`src/rtl/cntr8_cmd_seq.sv`:
```
// Command sequencer feeding the 8-bit load/increment counter: expands LOAD/STEP/WAIT commands into pulse trains.
// Optional 2-entry command FIFO in front of the FSM when CNTR8_CMD_QUEUE_EN is defined (adjacent pulse trains, 2-cycle latency).
module cntr8_cmd_seq #(
  parameter int DATA_W = 8
) (
  input  logic              clk,
  input  logic              reset_n,
  input  logic              cmd_valid,
  output logic              cmd_ready,
  input  logic [1:0]        cmd_op,
  input  logic [DATA_W-1:0] cmd_arg,
  output logic              inc,
  output logic              load,
  output logic [DATA_W-1:0] d_in,
  output logic              busy,
  output logic              cmd_done
);

  localparam logic [1:0] OP_NOP  = 2'b00;
  localparam logic [1:0] OP_LOAD = 2'b01;
  localparam logic [1:0] OP_STEP = 2'b10;
  localparam logic [1:0] OP_WAIT = 2'b11;

  typedef enum logic [1:0] {S_IDLE, S_LOAD, S_STEP, S_WAIT} state_t;

  state_t              r_state;
  logic [DATA_W-1:0]   r_rem;
  logic                r_inc;
  logic                r_load;
  logic [DATA_W-1:0]   r_d_in;
  logic                r_busy;
  logic                r_done;

  logic                w_active;
  logic                w_last;
  logic                w_start;
  logic [1:0]          w_op;
  logic [DATA_W-1:0]   w_arg;
  logic                w_q_pend;
  logic                w_start_active;
  logic                w_busy_nxt;

  assign w_active = (r_state != S_IDLE);
  assign w_last   = (r_state == S_LOAD) ||
                    (((r_state == S_STEP) || (r_state == S_WAIT)) && (r_rem == DATA_W'(1)));

`ifdef CNTR8_CMD_QUEUE_EN
  typedef struct packed {
    logic [1:0]        op;
    logic [DATA_W-1:0] arg;
  } cmd_t;

  cmd_t       r_q [2];
  logic [1:0] r_q_cnt;
  logic       w_push;
  logic       w_idx;
  logic [1:0] w_q_cnt_nxt;

  assign cmd_ready   = (r_q_cnt != 2'd2);
  assign w_push      = cmd_valid && cmd_ready;
  // Pop in the last active cycle so the next pulse train starts with no gap.
  assign w_start     = (!w_active || w_last) && (r_q_cnt != 2'd0);
  assign w_op        = r_q[0].op;
  assign w_arg       = r_q[0].arg;
  assign w_idx       = r_q_cnt[0] && !w_start;
  assign w_q_cnt_nxt = r_q_cnt + {1'b0, w_push} - {1'b0, w_start};
  assign w_q_pend    = (w_q_cnt_nxt != 2'd0);

  always_ff @(posedge clk or negedge reset_n) begin
    if (!reset_n) begin
      r_q_cnt <= 2'd0;
      r_q[0]  <= '0;
      r_q[1]  <= '0;
    end else begin
      r_q_cnt <= w_q_cnt_nxt;
      if (w_start) r_q[0] <= r_q[1];
      if (w_push)  r_q[w_idx] <= '{op: cmd_op, arg: cmd_arg};
    end
  end
`else
  assign cmd_ready = (r_state == S_IDLE);
  assign w_start   = cmd_valid && cmd_ready;
  assign w_op      = cmd_op;
  assign w_arg     = cmd_arg;
  assign w_q_pend  = 1'b0;
`endif

  assign w_start_active = w_start &&
                          ((w_op == OP_LOAD) || (w_op[1] && (w_arg != '0)));
  assign w_busy_nxt     = (w_active && !w_last) || w_start_active || w_q_pend;

  always_ff @(posedge clk or negedge reset_n) begin
    if (!reset_n) begin
      r_state <= S_IDLE;
      r_rem   <= '0;
      r_inc   <= 1'b0;
      r_load  <= 1'b0;
      r_d_in  <= '0;
      r_busy  <= 1'b0;
      r_done  <= 1'b0;
    end else begin
      r_load <= 1'b0;
      r_done <= 1'b0;
      r_busy <= w_busy_nxt;
      if (w_active && w_last) begin
        r_state <= S_IDLE;
        r_inc   <= 1'b0;
        r_done  <= 1'b1;
      end else if (w_active) begin
        r_rem <= r_rem - DATA_W'(1);
      end
      if (w_start) begin
        r_inc <= 1'b0;
        case (w_op)
          OP_LOAD: begin
            r_state <= S_LOAD;
            r_load  <= 1'b1;
            r_d_in  <= w_arg;
          end
          OP_STEP, OP_WAIT: begin
            if (w_arg != '0) begin
              r_state <= (w_op == OP_STEP) ? S_STEP : S_WAIT;
              r_rem   <= w_arg;
              r_inc   <= (w_op == OP_STEP);
            end else begin
              r_done <= 1'b1;
            end
          end
          OP_NOP:  r_done <= 1'b1;
          default: r_done <= 1'b1;
        endcase
      end
    end
  end

  assign inc      = r_inc;
  assign load     = r_load;
  assign d_in     = r_d_in;
  assign busy     = r_busy;
  assign cmd_done = r_done;

endmodule

```
`config.mk`:
```
export PLATFORM = ihp-sg13g2
export DESIGN_NAME = cntr8_cmd_seq
export DESIGN_NICKNAME = d
export VERILOG_FILES = /design/src/rtl/cntr8_cmd_seq.sv
export SDC_FILE = /design/constraint.sdc
export NUM_CORES = 1
export LEC_CHECK = 0
export BUFFER_PORTS_ARGS = -buffer_cell sg13g2_buf_2
export CORE_MARGIN = 20
export CORE_UTILIZATION = 47
export DETAILED_ROUTE_END_ITERATION = 7
export PLACE_DENSITY = 0.71
export SKIP_CTS_REPAIR_TIMING = 1
export SLEW_MARGIN = 25
export SYNTH_ARGS = -nofsm -noshare
export SYNTH_HDL_FRONTEND = slang
export SYNTH_SLANG_ARGS = --single-unit
```
`constraint.sdc`:
```
create_clock -name clk -period 0.85 [get_ports clk]
set_input_delay 0.17 -clock clk [delete_from_list [all_inputs] [get_ports clk]]
set_output_delay 0.17 -clock clk [all_outputs]
set_load 0.03 [all_outputs]
```
==> metrics.txt, run 1 <==
Logic pwr share 3.3%; CTS buffer count 5; Fin. Hold Viols 0; post-DP HPWL 2860 um; Metal2 WL 2070 um; register area share after synthesis 56.3%; Syn Area/Cell 19.6 um^2; final slew viol count 0; max cap viols 0; sw power 243 uW; largest area contributor in the netlist dfrbpq_1; Antenna Nets Post-Route 0; Post-Route WL 3750 um; Rows 16; clock skew 0.00882 ns; largest net degree at the start of global routing 9; internal power consumption 1500 uW; synth unique cells 28; slowest stage cell, crit path nor4_2; diodes inserted 0; die outline area 0.0108 mm^2; critical path's top delay family simple AND/OR/NAND/NOR gates; 1st-iter DRT viols 43; DR DRC count 0; Fin Hold WS 0.177 ns; crit path DAT 1.06 ns; First-pass DRT Iterations 4; total gr overflow 0; Peak supply drop 5.74 mV; share of power burned in registers 76.7%; commonest non-fill, non-tap cell in the layout buf_2; Pwr Density 666 mW/mm^2; I/O pin cnt 26; failing checks setup timing; Worst Setup End Kind flip-flop; Synth Net Count 111; final setup margin -0.132 ns; number of global-route vias before repair 915; clock buffer depth 2; Syn-to-layout area delta 36.7%; Synth area leaders dfrbpq_1 (56%), mux2_1 (7.6%), o21ai_1 (4.7%); Worst Path Buf+Inv 1; Req. time, crit path 0.93 ns; CTS sink count 22; placed instance area 0.00238 mm^2; max layer used Metal4; fin crit period 0.982 ns; clk root buf buf_2; CP Cell Sequence nor4_2 -> nand4_1 -> buf_1 -> a22oi_1 -> o21ai_1; Clock power frac 20.0%; total leakage power 0.0924 uW; initial antenna violation count 0; max-fanout violation count 0; RD Place Congestion 0.533; CTS tree done; critical-path maximum fanout 3; fmax 1.02 GHz; unrepaired setup endpoints after global routing yes; crit path launch type flip-flop; share of layout cells above drive strength 1 35.5%; # setup viols final 20; setup tns final -0.984 ns; most frequent cells in the layout buf_2 (36), buf_1 (33), dfrbpq_1 (19); vias per cell 5.13; Die Y-Extent 104 um; total track usage 5.05%; Finished Layout Cells 172; Crit path largest cell delay 0.22 ns; Starting Density 50.0%; placed insts 155; filler cell count 190; Clk Latency, worst-skew pair 0.20 ns; Die W 104 um; status finished with violations; HP Class in -> async; Net Sw Frac 13.9%; wire length on Metal4 97 um; Worst-Margin Slew 0.201 ns; Final Cell Area 0.00262 mm^2; Buffers on Ports 25; Synth Warn # 1; clock transition at the registers of the reported paths 0.07 ns; first-pass GRT wire length 5700 um; routed len/inst 21.8 um; # nets final 184; cell area after synthesis 0.00192 mm^2; Metal3 routed WL 1580 um; Tcrit/Tclk final 116%; CORE AREA 0.00383 mm^2; Yosys top cell area share 56.3%; # Taps 0; # H-tree levels 2; Via Count 883; Post-Syn Instances 98; Setup CP Type reg -> reg; Max-slew headroom 92.0%; number of synthesized register bits 22; Total Power 1740 uW
[worst paths after layout]
path / startpoint / end / slack, ns / cells past startpoint
setup / recovery: r_rem[3]$_DFF_PN0_ / inc$_DFFE_PN0P_ / -0.13 / 5
hold / removal: reset_n / r_rem[5]$_DFF_PN0_ / 0.18 / 1
setup reg to reg: r_rem[3]$_DFF_PN0_ / inc$_DFFE_PN0P_ / -0.13 / 5
hold reg to reg: inc$_DFFE_PN0P_ / inc$_DFFE_PN0P_ / 0.32 / 2
max in group asynchronous: reset_n / cmd_done$_DFF_PN0_ / 0.46 / 2
min in group clk: cmd_op[0] / inc$_DFFE_PN0P_ / 0.18 / 3
[metal layers]
metal   global-route usage, %  vias to the layer above
Metal4                      0                        0
Metal1                      -                      506
Metal5                      0                        -
Metal3                   7.60                       10
Metal2                   13.4                      367
[sequential cells by signal, indices dropped and copies added, names as in the netlist]
signal and flops:
inc 1, d_in 8, load 1, busy 1
r_rem 8, cmd_done 1, r_state 2
[cell usage after synthesis]
cell type,n
dfrbpq_1,22
nor4_2,2
xnor2_1,4
nand4_1,2
buf_8,1
buf_2,1
nor4_1,2
and3_1,1
nor2b_1,1
nand2b_1,3
inv_1,7
a21oi_1,2
nand2_2,1
xor2_1,1
nor2_2,1
mux2_2,2
nand2_1,10
or2_1,3
a22oi_1,2
and2_1,1
nor2_1,1
o21ai_1,10
nand3b_1,1
buf_4,1
nand3_1,3
nor3_1,4
mux2_1,8
a221oi_1,1
[power groups by stage]
stage / clock [uW] / combinational, uW / sequential, uW
2_1_floorplan: 0 / 4.72 / 1360
3_3_place_gp: 0 / 55.5 / 1360
3_5_place_dp: 0 / 57.0 / 1360
4_1_cts: 365 / 57.4 / 1340
5_1_grt: 396 / 63.7 / 1330
6_report: 349 / 58.0 / 1340
[metrics by stage]
stage / worst slack, ns / utilization, %
2_1_floorplan: -0.101 / -
3_3_place_gp: -0.0980 / 62.0
3_5_place_dp: -0.149 / 62.0
4_1_cts: -0.113 / 63.6
5_1_grt: -0.204 / 68.4
6_report: -0.132 / 68.4
[logic make-up (layout without fill, tap and decap cells)]
kind of cell    after synthesis  count (layout)  share of synthesized area [%]
simple gates                 36              36                           18.3
mux                          10              10                           9.66
xor+xnor                      5               5                           3.79
buf+inv                      10              84                           4.45
flops                        22              22                           56.3
compound gates               15              15                           7.57
[cell type report]
class                   count  area (um^2)  share of cell area (%)
flip-flops and latches     22         1080                    41.3
multi-input cells          66          798                    30.5
repair buffers             69          637                    24.3
clock buffers               6         52.6                    2.01
inverters                   7         38.1                    1.45
clock inverters             2         10.9                   0.416
Note: power is estimated with default switching activity, not from simulation.
==> run 2: changes to the inputs <==
--- a/config.mk
+++ b/config.mk
@@ -7,2 +7,3 @@
 export LEC_CHECK = 0
+export ABC_AREA = 1
 export BUFFER_PORTS_ARGS = -buffer_cell sg13g2_buf_2
==> constraint.sdc (replaced) <==
create_clock -name clk -period 0.85 [get_ports clk]
set_input_delay 0.1275 -clock clk [delete_from_list [all_inputs] [get_ports clk]]
set_output_delay 0.1275 -clock clk [all_outputs]
set_load 0.03 [all_outputs]
==> metrics.txt, run 2 <==
Finished Layout Cells 196 (+14%); number of synthesized register bits 22 (unchanged); final core utilization 69.4% (+0.99 points); Clk Latency, worst-skew pair 0.20 ns (about the same); register area share after synthesis 56.0% (-0.27 points); largest area contributor in the netlist dfrbpq_1; Die Y-Extent 104 um (+0.14%); final setup margin -0.131 ns (+0.00103 ns); # Taps 0 (unchanged); number of global-route vias before repair 1015 (+11%); total gr overflow 0 (unchanged); sw power 1260 uW (+420%); synth unique cells 20 (-29%); placed insts 181 (+17%); Req. time, crit path 0.94 ns (about the same); total leakage power 0.0909 uW (-1.6%); Tcrit/Tclk final 115% (-0.12 points); clock skew 0.00491 ns (-0.00391 ns); Pwr Density 1540 mW/mm^2 (+130%); commonest non-fill, non-tap cell in the layout buf_1; HP Class in -> async; filler cell count 201 (+5.8%); internal power consumption 2860 uW (+91%); Commonest cells post-synth nand2_1 (26), dfrbpq_1 (22), inv_1 (14); CTS tree done; routed len/inst 20.9 um (-4.3%); total track usage 5.31% (+0.26 points); clock transition at the registers of the reported paths 0.07 ns (about the same); main flop type after synthesis dfrbpq_1; critical-path maximum fanout 4 (+1); crit path launch type flip-flop; clock buffer depth 2 (unchanged); Synth Net Count 133 (+20%); Net Sw Frac 30.6% (+17 points); slowest stage cell, crit path dfrbpq_2; final slew viol count 0 (unchanged); count leader, synth nand2_1; share of power burned in registers 53.7% (-23 points); Reg2Reg Capture Point r_rem[3]$_DFF_PN0_; Syn-to-layout area delta 39.1%; unrepaired setup endpoints after global routing yes; Syn Area/Cell 16.0 um^2 (-18%); First-pass DRT Iterations 4 (unchanged); Setup CP Type reg -> reg; Crit path largest cell delay 0.22 ns (about the same); Synth area leaders dfrbpq_1 (56%), nand2_1 (9.8%), nor2_1 (4.9%); Yosys top cell area share 56.0% (-0.27 points); r2r worst-path depth 8 (+3); # H-tree levels 2 (unchanged); most frequent cells in the layout buf_1 (37), buf_2 (33), nand2_1 (22); Max-slew headroom 91.0% (-0.94 points); Antenna Nets Post-Route 0 (unchanged); Clock power frac 8.5% (-12 points); initial antenna violation count 0 (unchanged); CTS sink count 22 (unchanged); CP Cell Sequence inv_2 -> nor3_2 -> buf_1 -> buf_1 -> and2_1 -> o21ai_1 -> nand2_1 -> o21ai_1; clk root buf buf_2; CORE AREA 0.00386 mm^2 (+0.76%); cell area after synthesis 0.00193 mm^2 (+0.47%); largest net degree at the start of global routing 9 (unchanged); Worst R2R Setup Slack -0.13 ns (about the same); Die W 104 um (+0.14%); Post-Syn Instances 120 (+22%); crit path DAT 1.07 ns (about the same); vias per cell 5.21 (+1.6%); share of layout cells above drive strength 1 31.6% (-3.8 points); failing checks setup timing; die outline area 0.0108 mm^2 (+0.29%); RD Place Congestion 0.546 (+2.5%); Worst Setup End Kind flip-flop; status finished with violations; fmax 1.02 GHz (+0.11%); Via Count 1022 (+16%); Synth Warn # 1 (unchanged); Post-Route WL 4090 um (+9.1%); reg2reg start r_state[1]$_DFF_PN0_; 1st-iter DRT viols 40 (-7.0%); # setup viols final 20 (unchanged); CTS buffer count 5 (unchanged); Rows 16 (unchanged); Buffers on Ports 25 (unchanged); Metal3 routed WL 1650 um (+4.3%); I/O pin cnt 26 (unchanged); Fin Hold WS 0.104 ns (-0.0734 ns); DR DRC count 0 (unchanged); Metal2 WL 2320 um (+12%); diodes inserted 0 (unchanged); Starting Density 49.9% (-0.14 points); max cap viols 0 (unchanged); wire length on Metal4 129 um (+33%); Peak supply drop 14.5 mV (+150%); first-pass GRT wire length 6080 um (+6.7%); max-fanout violation count 0 (unchanged); fin crit period 0.981 ns (-0.00103 ns); post-DP HPWL 3120 um (+9.0%); Logic pwr share 37.8% (+35 points); # nets final 209 (+14%); Worst-Margin Slew 0.225 ns (+0.0235 ns); Fin. Hold Viols 0 (unchanged)
-- run 2: changes by cell type in the layout (fill, tap and decap cells not counted), sizes merged, moves of 4 or more --
cell,change
nand2,+18
nor2,+13
inv,+9
mux2,-6
nand3,+6
a21oi,+4
xnor2,-4
-- run 2: through the flow --
stage	power [uW]	cell area, um^2	TNS (ns)	setup slack [ns]
floorplan	3060	1950	-1.48	-0.114
global placement	3580	2440	-0.391	-0.0508
detailed placement	3630	2440	-0.921	-0.0719
CTS	3980	2490	-1.26	-0.0905
global route	4360	2680	-2.28	-0.186
finish	4130	2680	-1.27	-0.131
-- run 2: per-layer routing --
layer | part of all wire [%] | track usage [%]
Metal2 | 57 | 13.8
Metal4 | 3.2 | 0
Metal3 | 40 | 8.21
Metal5 | 0 | 0
-- run 2: kinds of logic (layout without fill, tap and decap cells) --
kind of cell    Yosys count  in the layout  synth area share (%)
simple gates             61             61                  26.1
flops                    22             22                  56.0
buf+inv                  17             93                  6.31
compound gates           15             15                  7.07
mux                       4              4                  3.77
xor+xnor                  1              1                 0.754
-- run 2: layout make-up --
| class | count | area [um^2] | share of cell area (%) |
|---|---|---|---|
| clock buffers | 5 | 45.4 | 1.69 |
| clock inverters | 2 | 10.9 | 0.407 |
| inverters | 16 | 105 | 3.93 |
| multi-input cells | 81 | 773 | 28.9 |
| flip-flops and latches | 22 | 1080 | 40.4 |
| repair buffers | 70 | 662 | 24.7 |
-- run 2: worst max-delay path by stage --
stage | cells after the start | end | slack, ns | from
global placement | 7 | r_rem[5]$_DFF_PN0_ | -0.05 | r_state[1]$_DFF_PN0_
global route | 8 | r_rem[3]$_DFF_PN0_ | -0.19 | r_state[1]$_DFF_PN0_
CTS | 6 | d_in[6]$_DFFE_PN0P_ | -0.09 | r_state[0]$_DFF_PN0_
detailed placement | 7 | r_rem[7]$_DFF_PN0_ | -0.07 | r_state[1]$_DFF_PN0_
finish | 8 | r_rem[3]$_DFF_PN0_ | -0.13 | r_state[1]$_DFF_PN0_
floorplan | 8 | r_rem[1]$_DFF_PN0_ | -0.11 | r_state[1]$_DFF_PN0_
-- run 2: worst max-delay path: cells and delay by family (launching register included) --
kind,cells,cell delay (ns)
AOI/OAI and AO/OA,2,0.13
DFF,1,0.22
buffers and inverters,3,0.23
and+or+nand+nor,3,0.29
-- run 2: power groups by stage --
stage	clock (uW)	combinational [uW]	sequential (uW)
4_1_cts	354	1420	2200
5_1_grt	396	1720	2240
6_report	349	1560	2220
3_5_place_dp	0	1400	2230
3_3_place_gp	0	1370	2210
2_1_floorplan	0	605	2450
==> run 3: changes to the inputs <==
Settings changed: TNS_END_PERCENT from default to 1.
==> metrics.txt, run 3 (synthesis results as in run 2) <==
status finished with violations; failing checks setup timing; Via Count 1017 (-0.49%); 1st-iter DRT viols 53 (+33%); max cap viols 0 (unchanged); critical-path maximum fanout 4 (unchanged); Reg2Reg Capture Point r_rem[3]$_DFF_PN0_; Die W 104 um (unchanged); Antenna Nets Post-Route 0 (unchanged); CP startpoint r_state[1]$_DFF_PN0_; Tcrit/Tclk final 114% (-1.9 points); commonest non-fill, non-tap cell in the layout buf_2; clock transition at the registers of the reported paths 0.06 ns (about the same); Starting Density 49.9% (unchanged); Buffers on Ports 25 (unchanged); Final Cell Area 0.00248 mm^2 (-7.4%); placed insts 175 (-3.3%); # setup viols final 13 (-35%); Clock power frac 8.7% (+0.2 points); First-pass DRT Iterations 4 (unchanged); final setup margin -0.115 ns (+0.0160 ns); largest net degree at the start of global routing 9 (unchanged); Pwr Density 1590 mW/mm^2 (+3.5%); Worst-Margin Slew 0.150 ns (-0.0742 ns); crit path to r_rem[3]$_DFF_PN0_; Post-Route WL 3790 um (-7.3%); Setup CP Type reg -> reg; Die Y-Extent 104 um (unchanged); sw power 1200 uW (-4.8%); CTS tree done; # Taps 0 (unchanged); crit path DAT 1.05 ns (-0.02 ns); placed instance area 0.00237 mm^2 (-2.7%); RD Place Congestion 0.553 (+1.3%); Worst R2R Setup Slack -0.12 ns (+0.02 ns); fmax 1.04 GHz (+1.7%); Logic pwr share 35.2% (-2.6 points); Net Sw Frac 30.4% (-0.21 points); # H-tree levels 2 (unchanged); share of layout cells above drive strength 1 28.6% (-3.0 points); first-pass GRT wire length 6240 um (+2.5%); r2r worst-path depth 8 (unchanged); Finished Layout Cells 185 (-5.6%); initial antenna violation count 0 (unchanged); post-DP HPWL 3030 um (-2.6%); Clk Latency, worst-skew pair 0.20 ns (about the same); fin crit period 0.965 ns (-0.0160 ns); total gr overflow 0 (unchanged); Worst Setup End Kind flip-flop; Rows 16 (unchanged); share of power burned in registers 56.1% (+2.4 points); I/O pin cnt 26 (unchanged); Max-slew headroom 94.0% (+3.0 points); unrepaired setup endpoints after global routing yes; Fin. Hold Viols 0 (unchanged); internal power consumption 2750 uW (-3.9%); CTS buffer count 5 (unchanged); # nets final 198 (-5.3%); total leakage power 0.101 uW (+11%); reg2reg start r_state[1]$_DFF_PN0_; clock skew 0.00966 ns (+0.00476 ns); Req. time, crit path 0.94 ns (about the same); HP Class in -> reg; Metal3 routed WL 1570 um (-4.3%); final slew viol count 0 (unchanged); total track usage 5.35% (+0.039 points); DR DRC count 0 (unchanged); clock buffer depth 2 (unchanged); Metal2 WL 2110 um (-8.7%); crit path launch type flip-flop; die outline area 0.0108 mm^2 (unchanged); clk root buf buf_2; diodes inserted 0 (unchanged); Syn-to-layout area delta 28.8%; routed len/inst 20.5 um (-1.8%); Peak supply drop 7.22 mV (-50%); CORE AREA 0.00386 mm^2 (unchanged); number of global-route vias before repair 1067 (+5.1%); max-fanout violation count 0 (unchanged); CTS sink count 22 (unchanged); wire length on Metal4 102 um (-21%); vias per cell 5.50 (+5.4%); most frequent cells in the layout buf_2 (35), buf_1 (27), nand2_1 (24)
==> run 3: changes by cell type in the layout (fill, tap and decap cells not counted), moves of 2 or more <==
| cell | change |
|---|---|
| nand2_2 | -2 |
| nor2_1 | +4 |
| nor2_2 | -4 |
| nand2_1 | +2 |
| buf_8 | -4 |
| buf_2 | +2 |
| buf_4 | +2 |
| inv_1 | +2 |
| buf_1 | -10 |
==> run 3: power by group through the flow <==
stage | clock, uW | combinational [uW] | sequential (uW)
4_1_cts | 356 | 1350 | 2200
3_5_place_dp | 0 | 1340 | 2230
5_1_grt | 403 | 1540 | 2250
3_3_place_gp | 0 | 1300 | 2200
2_1_floorplan | 0 | 587 | 2440
6_report | 343 | 1390 | 2220
==> run 3: cell type report <==
| class | count | area (um^2) |
|---|---|---|
| repair buffers | 59 | 497 |
| clock buffers | 5 | 45.4 |
| clock inverters | 2 | 10.9 |
| multi-input cells | 81 | 746 |
| fillers | 198 | 1380 |
| inverters | 16 | 98.0 |
| flip-flops and latches | 22 | 1080 |
==> run 3: routing by layer <==
metal / part of all wire, % / vias to the layer above / GRT usage (%)
Metal1: - / 530 / -
Metal2: 56 / 458 / 14.3
Metal3: 42 / 29 / 7.94
Metal4: 2.7 / 0 / 0
Metal5: 0 / - / 0
==> run 3: how the worst min path moves through the flow <==
stage	start	endpoint	slack [ns]	depth (start not counted)
floorplan	reset_n	busy$_DFF_PN0_	0.22	0
global placement	d_in[2]$_DFFE_PN0P_	d_in[2]$_DFFE_PN0P_	0.29	2
detailed placement	d_in[6]$_DFFE_PN0P_	d_in[6]$_DFFE_PN0P_	0.30	2
CTS	cmd_arg[3]	d_in[3]$_DFFE_PN0P_	0.12	3
global route	cmd_arg[3]	d_in[3]$_DFFE_PN0P_	0.11	3
finish	cmd_arg[3]	d_in[3]$_DFFE_PN0P_	0.13	3
==> run 3: worst max-delay path: stages (launching register included) <==
cell and delay (ns):
dfrbpq_2 0.21, inv_1 0.04, nor3_2 0.15, buf_1 0.12, buf_1 0.08, and2_1 0.10, o21ai_1 0.07, nand2_1 0.04
o21ai_1 0.05
==> run 3: metrics by stage <==
step / total power, uW / worst slack [ns] / utilization (%) / setup TNS, ns / hold WS (ns)
final: 3950 / -0.115 / 64.2 / -0.628 / 0.126
after global placement: 3510 / -0.0329 / 61.5 / -0.199 / 0.293
after floorplan: 3030 / -0.114 / - / -1.52 / 0.225
after global routing: 4190 / -0.203 / 64.2 / -1.90 / 0.113
after detailed placement: 3560 / -0.0789 / 61.5 / -0.395 / 0.297
after CTS: 3910 / -0.103 / 62.9 / -0.584 / 0.119
